`config.mk`:
```
export PLATFORM = ihp-sg13g2
export DESIGN_NAME = rotate_right_seq
export DESIGN_NICKNAME = d
export VERILOG_FILES = /design/src/rtl/rotate_right_seq.sv
export SDC_FILE = /design/constraint.sdc
export NUM_CORES = 1
export LEC_CHECK = 0
export ABC_CLOCK_PERIOD_IN_PS = 2200
export BUFFER_PORTS_ARGS = -buffer_cell sg13g2_buf_2
export CAP_MARGIN = 20
export CORE_ASPECT_RATIO = 0.7
export CORE_MARGIN = 20
export CORE_UTILIZATION = 45
export DETAILED_ROUTE_END_ITERATION = 8
export PLACE_DENSITY = 0.73
export SYNTH_ARGS = -nofsm -noshare
export SYNTH_HDL_FRONTEND = slang
export SYNTH_SLANG_ARGS = --single-unit
```
`constraint.sdc`:
```
create_clock -name clk -period 2.2 [get_ports clk]
set_input_delay 0.44 -clock clk [delete_from_list [all_inputs] [get_ports clk]]
set_output_delay 0.44 -clock clk [all_outputs]
set_load 0.01 [all_outputs]
```
`src/rtl/rotate_right_seq.sv`:
```
// rotate_right_seq: multi-cycle rotate-right, one bit per clock, valid/ready on both sides
//   clk          rising-edge clock
//   rst_n        asynchronous active-low reset
//   in_valid_i   operands valid; accepted when in_valid_i & in_ready_o
//   in_ready_o   high only in IDLE
//   a_i          operand to rotate
//   b_i          rotate amount; only b_i[SHW-1:0] is used
//   out_valid_o  result valid; high only in DONE
//   out_ready_i  consumer takes result when out_valid_o & out_ready_i
//   result_o     rotated value, registered, changes only on entry to DONE
//   busy_o       high in SHIFT or DONE
module rotate_right_seq #(
    parameter int WIDTH = 16,
    parameter int SHW   = 4
) (
    input  logic             clk,
    input  logic             rst_n,
    input  logic             in_valid_i,
    output logic             in_ready_o,
    input  logic [WIDTH-1:0] a_i,
    input  logic [WIDTH-1:0] b_i,
    output logic             out_valid_o,
    input  logic             out_ready_i,
    output logic [WIDTH-1:0] result_o,
    output logic             busy_o
);
    typedef enum logic [1:0] {IDLE, SHIFT, DONE} state_t;
    state_t           state_q;
    logic [WIDTH-1:0] sreg_q;
    logic [WIDTH-1:0] result_q;
    logic [SHW-1:0]   cnt_q;
    logic             in_ready_q;
    logic             out_valid_q;
    logic [SHW-1:0]   n_d;
    logic [WIDTH-1:0] rot_d;
    logic             unused_b;
    // upper amount bits are don't-care: n wraps modulo WIDTH
    assign n_d      = b_i[SHW-1:0];
    assign unused_b = ^b_i[WIDTH-1:SHW];
    assign rot_d    = {sreg_q[0], sreg_q[WIDTH-1:1]};
    always_ff @(posedge clk or negedge rst_n) begin
        if (!rst_n) begin
            state_q     <= IDLE;
            sreg_q      <= '0;
            result_q    <= '0;
            cnt_q       <= '0;
            in_ready_q  <= 1'b1;
            out_valid_q <= 1'b0;
        end else begin
            case (state_q)
                IDLE: begin
                    if (in_valid_i) begin
                        sreg_q     <= a_i;
                        cnt_q      <= n_d;
                        in_ready_q <= 1'b0;
                        if (n_d == '0) begin
                            state_q     <= DONE;
                            result_q    <= a_i;
                            out_valid_q <= 1'b1;
                        end else begin
                            state_q <= SHIFT;
                        end
                    end
                end
                SHIFT: begin
                    sreg_q <= rot_d;
                    cnt_q  <= cnt_q - 1'b1;
                    // last step: publish the shifted value directly, not sreg_q
                    if (cnt_q == SHW'(1)) begin
                        state_q     <= DONE;
                        result_q    <= rot_d;
                        out_valid_q <= 1'b1;
                    end
                end
                DONE: begin
                    if (out_ready_i) begin
                        state_q     <= IDLE;
                        out_valid_q <= 1'b0;
                        in_ready_q  <= 1'b1;
                    end
                end
                default: begin
                    state_q     <= IDLE;
                    out_valid_q <= 1'b0;
                    in_ready_q  <= 1'b1;
                end
            endcase
        end
    end
    assign in_ready_o  = in_ready_q;
    assign out_valid_o = out_valid_q;
    assign result_o    = result_q;
    assign busy_o      = ~in_ready_q;
endmodule

```
# Word-level counts from Yosys, hierarchy flattened
# Cells that the tools add are included.
# word_totals
word_cells	45
reg_bits	40
output_inout_bits	19
inputBits	36
# op_classes
mux	21
n_eq_ne	7
addsub	1
n_reduce_logical	8
bitwise	2
# op_table
op	count
$mux W16	4
$pmux W16 S2	2
$mux W2	4
$ne A2 B2 Y1 const B	4
$pmux W4 S2	1
$reduce_and A4 Y1	2
$mux W1	6
$pmux W1 S3	2
$pmux W2 S3	1
$reduce_and A3 Y1	2
$eq A4 B1 Y1 const B	1
$logic_not A4 Y1	1
$mux W4	1
$sub A4 B1 Y4 const B	1
$eq A2 B1 Y1 const B	1
$eq A2 B2 Y1 const B	1
$logic_not A2 Y1	1
$not A1 Y1	2
$reduce_and A2 Y1	1
$reduce_bool A2 Y1	1

# Longest topological paths before layout
# Gate-level depths: netlist (run 1).
# depth
ltp_word	4
depth_mapped	6
depth_no_buf	4

# Worst setup path before layout (run 1)
# Ideal clock, no wire load.
# synth_path
kind	input -> register
from	input port b_i[3]
to	register result_q[10] (netlist: result_o[10])
arrival_ps	1091
n_path_buf	2
t_required_ps	2082
stages	6
setup_time_ps	118
slack_ps	991
path_cell_list	or2_1 nor4_2 a22oi_1 buf_4 buf_8 mux2_1
# synth_via
elab_chain_cells	3
# synth_rtl
item	line	rtl
from (decl)	21	input logic [WIDTH-1:0] b_i,
$logic_not A4 Y1	56	if (n_d == '0) begin
$ne A2 B2 Y1 (no line)	--	
$reduce_and A4 Y1 (no line)	--	
to (signal assigned)	58	result_q <= a_i;
to (signal assigned)	71	result_q <= rot_d;
to (decl)	30	logic [WIDTH-1:0] result_q;
# Every way passes these cells.
# A chain may end at the register's enable or synchronous reset.

# Worst setup path in the final report (run 1)
# layout_path
from	register state_q[0]
to	register result_q[12] (netlist: result_o[12])
# layout_via
elab_chain_cells	3
elab_cells_between_ends	8
# layout_rtl
item	line	rtl
from (decl)	28	state_t state_q;
from (signal assigned)	43	state_q <= IDLE;
from (signal assigned)	57	state_q <= DONE;
from (signal assigned)	61	state_q <= SHIFT;
$eq A2 B1 Y1 or $logic_not A2 Y1 (tied branches)	50	case (state_q)
$ne A2 B2 Y1 (no line) or $reduce_bool A2 Y1 (tied branches)	--	
$reduce_and A4 Y1 (no line)	--	
# Several ways; a longest one is shown, not always the timed one.

==> results of run 1 <==
[synthesized netlist by cell type, types with 3 or more instances]
| library cell | count |
|---|---|
| a21oi_1 | 4 |
| a22oi_1 | 4 |
| buf_1 | 3 |
| dfrbpq_1 | 40 |
| inv_1 | 4 |
| mux2_1 | 48 |
| nand2_1 | 4 |
| nor2_1 | 6 |
| nor2b_1 | 5 |
| o21ai_1 | 7 |
[logic make-up (layout without fill, tap and decap cells)]
group,after synthesis,in the layout
and+or+nand+nor,23,23
AOI/OAI and AO/OA,17,17
buffers and inverters,11,70
DFF,40,40
muxes,48,48
[sequential cells by signal (all words and copies together), names as in the netlist]
register,flops
result_o,16
sreg_q,16
cnt_q,4
state_q,2
in_ready_o,1
out_valid_o,1
[critical path, delay by kind of cell, from the launching register on]
family	cells	cell delay [ps]
buf+inv	2	390
flops	1	180
compound gates	1	280
mux	1	180
simple gates	2	320
[cell type report]
cell class                      count  share of cell area, %
Timing Repair Buffer               57                   12.7
Multi-Input combinational cell     88                   32.6
Clock buffer                        9                   3.38
Sequential cell                    40                   50.8
Inverter                            4                  0.564
[power by group]
| part | total (mW) | internal (mW) | switching [mW] |
|---|---|---|---|
| clock network | 0.304 | 0.150 | 0.154 |
| logic | 0.960 | 0.562 | 0.398 |
| registers | 1.63 | 1.50 | 0.132 |
[worst paths after layout]
| kind | startpoint | to | cells after the start |
|---|---|---|---|
| max | state_q[0]$_DFFE_PN0P_ | result_o[12]$_DFFE_PN0P_ | 6 |
| min reg2reg | result_o[9]$_DFFE_PN0P_ | result_o[9]$_DFFE_PN0P_ | 1 |
| min in group asynchronous | rst_n | result_o[2]$_DFFE_PN0P_ | 1 |
| max in group asynchronous | rst_n | cnt_q[0]$_DFFE_PN0P_ | 3 |
| max reg2reg | state_q[0]$_DFFE_PN0P_ | result_o[12]$_DFFE_PN0P_ | 6 |
| min | result_o[9]$_DFFE_PN0P_ | result_o[9]$_DFFE_PN0P_ | 1 |
[stage by stage]
stage                     cell area (sq um)  total power [mW]  utilization, %
after floorplan                        3320              2.32               -
after global placement                 3730              2.57            53.6
after detailed placement               3730              2.61            53.6
after CTS                              3860              2.92            55.5
after global routing                   3860              3.05            55.5
final                                  3860              2.89            55.5
[routing by layer]
layer	wire, microns	share of wire (%)	GRT usage, %
Metal3	2530	44	8.13
Metal5	0	0	0
Metal2	3200	55	14.2
Metal4	72	1.2	0
==> impl_metrics.py, run 1 <==
metrics = {
    "timing": {
        "holdWs_ps": 318,
        "period_share_pct": 67.1,
        "drv_fanout": 0,
        "finalSetupViolations": 0,
        "clock.fmax_mhz": 677,
        "final.setup.worst_slack_ps": 724,
        "min_period_ps": 1480,
        "slew_headroom_pct": 86.3,
        "worst_pin_slew_ps": 344,
        "drv_slew": 0,
        "hold_viol_final": 0,
        "rsz0062_at_grt": "false",
        "tns_ps": 0,
        "clock-skew-final_ps": 4.66,
    },
    "die": {
        "io-pin-count": 55,
        "coreArea_sq_um": 6960,
        "die_h_microns": 112,
        "die_x_microns": 143,
        "taps": 0,
        "initial_core_util_pct": 47.7,
        "fp-row-count": 18,
        "die_area_sq_um": 16000,
    },
    "global_routing": {
        "grt_antenna_before_repair": 0,
        "grt_pass1_vias": 1366,
        "globalRouteOverflowTotal": 0,
        "grt_max_degree": 9,
        "grt_first_pass_wirelength_microns": 9010,
        "track_usage_pct": 5.40,
    },
    "final_layout": {
        "stdcell_count": 198,
        "nNetsFinal": 236,
        "area_growth_pct": 16.3,
        "n_antenna_cell": 0,
        "regArea_sq_um": 1960,
        "drive_gt1_share_pct": 26.8,
        "multiInputGateArea_sq_um": 1260,
        "fillCellCount": 358,
        "final_cell_mix": "mux2_1, buf_2, dfrbpq_1",
        "final_common_cell": "mux2_1",
    },
    "worst_setup_path": {
        "worstPathRequired_ps": 2310,
        "r2r_slack_ps": 720,
        "crit_slowest_cell": "a22oi_1",
        "endpoint_kind": "flip-flop",
        "cp-start-kind": "flip-flop",
        "crit_fanout": 8,
        "crit_type": "flip-flop to flip-flop",
        "worstPathCellList": "buf_1 > or2_1 > nor4_2 > a22oi_1 > buf_1 > mux2_1",
        "arrival_ps": 1590,
        "critPathMaxStageDelay_ps": 280,
        "crit_top_cell": "buf_1",
    },
    "clocking": {
        "ctsResizeCount": 0,
        "cts.sinks": 40,
        "root_buffer": "buf_4",
        "cts_buffer_depth": 2,
        "h-tree-depth": 3,
        "numCtsBuffers": 9,
        "cts_setup_buffers": 0,
        "cts_hold_buf": 0,
        "clk_latency_ps": 230,
        "path_clk_slew_ps": 40,
        "cts_tree": "built",
    },
    "routing": {
        "vias": 1207,
        "drc": 0,
        "drt_wl_total_microns": 5800,
        "first_iter_violations": 86,
        "detail-route-antenna-nets": 0,
        "wire_per_inst_microns": 29.3,
        "firstDrtPassIters": 4,
        "drt-vias-per-instance": 6.10,
    },
    "power_and_ir_drop": {
        "peakVddDrop_mv": 3.14,
        "leakage_nw": 220,
        "power.density_nw_per_um2": 749,
    },
    "yosys": {
        "syn-num-nets": 175,
        "ys_warn_count": 1,
        "synth.area.top_cells": "dfrbpq_1, mux2_1, o21ai_1",
        "synth.area.mux_share_pct": 26.2,
        "ys_seq_area_share_pct": 59.1,
        "synth_comb_area_leader": "multiplexers",
        "yosysTopAreaCellShare_pct": 59.1,
        "yosys.area_share.simple_pct": 6.51,
        "synthCells": 139,
        "synth_top_area_cell": "dfrbpq_1",
        "synth-compound-area-share_pct": 5.19,
        "syn_area_per_cell_sq_um": 23.9,
        "synth_top_flop_cell": "dfrbpq_1",
        "syn-cell-area_sq_um": 3320,
        "synth_cell_types": 20,
        "ys_ff_latch": 40,
        "synth_xor_area_share_pct": 0,
    },
    "placement": {
        "post-place-cells": 189,
        "dp_hpwl_microns": 4600,
        "portBuffers": 42,
        "pre_cts_slack_ps": 592,
        "gp_congestion": 0.498,
    },
    "job": {
        "drv_cap": 0,
    },
    "worst_hold_path": {
        "min_path_type": "flip-flop to flip-flop",
    },
    "run_status": {
        "status": "complete, no violations",
    },
}
No activity file was read; power rests on OpenSTA's default activity.
==> inputs of run 2 (changes only) <==
--- a/config.mk
+++ b/config.mk
@@ -5,14 +5,14 @@
 export SDC_FILE = /design/constraint.sdc
 export NUM_CORES = 1
 export LEC_CHECK = 0
-export ABC_CLOCK_PERIOD_IN_PS = 2200
+export ABC_CLOCK_PERIOD_IN_PS = 1350
 export BUFFER_PORTS_ARGS = -buffer_cell sg13g2_buf_2
 export CAP_MARGIN = 20
 export CORE_ASPECT_RATIO = 0.7
 export CORE_MARGIN = 20
 export CORE_UTILIZATION = 45
 export DETAILED_ROUTE_END_ITERATION = 8
-export PLACE_DENSITY = 0.73
+export PLACE_DENSITY = 0.76
 export SYNTH_ARGS = -nofsm -noshare
 export SYNTH_HDL_FRONTEND = slang
 export SYNTH_SLANG_ARGS = --single-unit
==> constraint.sdc (replaced) <==
create_clock -name clk -period 1.35 [get_ports clk]
set_input_delay 0.27 -clock clk [delete_from_list [all_inputs] [get_ports clk]]
set_output_delay 0.27 -clock clk [all_outputs]
set_load 0.01 [all_outputs]
==> run 2 against run 1 <==
Effect of this change:
- flip-flop and latch count unchanged
- via count down 2.8%
- critical endpoint is now sreg_q[8]$_DFFE_PN0P_
- die area unchanged
- first-iteration DRC count down 71%
==> impl_metrics.py, run 2 (synthesis results as in run 1) <==
metrics = {
    "final_layout": {
        "area_growth_pct": 17.6,
        "final_common_cell": "mux2_1",
        "n_antenna_cell": 0,
        "fillCellCount": 371,
        "drive_gt1_share_pct": 29.3,
        "fin_area_sq_um": 3900,
        "nNetsFinal": 236,
        "final_cell_mix": "mux2_1, buf_2, dfrbpq_1",
    },
    "clocking": {
        "ctsResizeCount": 0,
        "path_clk_slew_ps": 40,
        "root_buffer": "buf_4",
        "cts_hold_buf": 0,
        "cts_tree": "built",
        "cts_buffer_depth": 2,
        "cts_setup_buffers": 0,
        "numCtsBuffers": 9,
        "h-tree-depth": 3,
        "clk_latency_ps": 220,
        "cts.sinks": 40,
    },
    "power_and_ir_drop": {
        "peakVddDrop_mv": 9.30,
        "leakage_nw": 216,
        "power_mw": 4.72,
        "power.density_nw_per_um2": 1210,
    },
    "worst_setup_path": {
        "r2r_start": "state_q[0]$_DFFE_PN0P_",
        "r2r_slack_ps": 200,
        "crit_type": "flip-flop to flip-flop",
        "cp-start-kind": "flip-flop",
        "crit_fanout": 8,
        "worstPathRequired_ps": 1450,
        "r2r_cells": 6,
        "startpoint": "state_q[0]$_DFFE_PN0P_",
        "arrival_ps": 1250,
        "endpoint_kind": "flip-flop",
        "crit_end": "sreg_q[8]$_DFFE_PN0P_",
        "rr_endpoint": "sreg_q[8]$_DFFE_PN0P_",
    },
    "timing": {
        "worst_pin_slew_ps": 240,
        "slew_headroom_pct": 90.4,
        "drv_slew": 0,
        "period_share_pct": 84.9,
        "finalSetupViolations": 0,
        "rsz0062_at_grt": "false",
        "hold_viol_final": 0,
        "min_period_ps": 1150,
        "drv_fanout": 0,
        "tns_ps": 0,
        "clock.fmax_mhz": 872,
        "clock-skew-final_ps": 5.01,
    },
    "placement": {
        "gp_congestion": 0.501,
        "placed_area_sq_um": 3770,
        "dp_hpwl_microns": 4600,
        "portBuffers": 42,
    },
    "routing": {
        "drt_wl_total_microns": 5700,
        "detail-route-antenna-nets": 0,
        "wire_per_inst_microns": 28.8,
        "vias": 1173,
        "first_iter_violations": 25,
        "firstDrtPassIters": 4,
        "drt-vias-per-instance": 5.92,
        "drc": 0,
    },
    "global_routing": {
        "track_usage_pct": 5.23,
        "grt_pass1_vias": 1369,
        "grt_max_degree": 9,
        "grt_first_pass_wirelength_microns": 8880,
        "grt_antenna_before_repair": 0,
        "globalRouteOverflowTotal": 0,
    },
    "die": {
        "fp-row-count": 18,
        "die_area_sq_um": 16000,
        "die_x_microns": 143,
        "initial_core_util_pct": 47.7,
        "coreArea_sq_um": 6960,
        "die_h_microns": 112,
        "taps": 0,
        "io-pin-count": 55,
    },
    "run_status": {
        "status": "complete, no violations",
    },
    "job": {
        "drv_cap": 0,
    },
    "worst_hold_path": {
        "min_path_type": "primary input to flip-flop",
    },
}
run 2: changes by cell type in the layout (fill, tap and decap cells not counted):
cell and delta:
buf_2 +1, buf_8 +1, buf_1 -5, buf_4 +3
run 2: cell type report:
type	instances	area, sq um	share of cell area [%]
clock buffers	9	131	3.35
inverters	4	21.8	0.558
multi-input cells	88	1260	32.3
flip-flops and latches	40	1960	50.2
repair buffers	57	530	13.6
run 2: worst min path at each step:
stage | from | end | slack [ps] | cells past startpoint
2_1_floorplan | cnt_q[3]$_DFFE_PN0P_ | cnt_q[3]$_DFFE_PN0P_ | 280 | 2
3_3_place_gp | cnt_q[3]$_DFFE_PN0P_ | cnt_q[3]$_DFFE_PN0P_ | 300 | 2
5_1_grt | out_ready_i | state_q[1]$_DFFE_PN0P_ | 280 | 4
3_5_place_dp | cnt_q[3]$_DFFE_PN0P_ | cnt_q[3]$_DFFE_PN0P_ | 310 | 2
4_1_cts | out_ready_i | state_q[1]$_DFFE_PN0P_ | 260 | 4
6_report | out_ready_i | state_q[1]$_DFFE_PN0P_ | 270 | 4
run 2: through the flow:
stage | hold WS (ps) | util (%) | setup slack [ps] | cells
finish | 267 | 56.1 | 203 | 198
global placement | 297 | 54.2 | 111 | 189
global route | 278 | 56.1 | 99.1 | 198
CTS | 257 | 56.1 | 188 | 198
floorplan | 282 | - | 311 | 139
detailed placement | 307 | 54.2 | 106 | 189
run 2: worst max-delay path: stages (launching register included):
cell,delay [ps]
dfrbpq_1,200
buf_1,160
nor2_1,80
nor2_1,130
buf_2,150
buf_4,140
mux2_1,170
run 2: power breakdown:
part | switching, mW | internal (mW)
logic | 0.644 | 0.939
registers | 0.218 | 2.44
clock network | 0.241 | 0.244
total | 1.10 | 3.62
run 2: per-layer routing:
metal	share of wire, %	track usage (%)	up-vias	wire, microns
Metal5	0	0	-	0
Metal4	1.6	0	0	90
Metal3	43	8.08	12	2440
Metal2	56	13.5	513	3170
Metal1	-	-	648	-
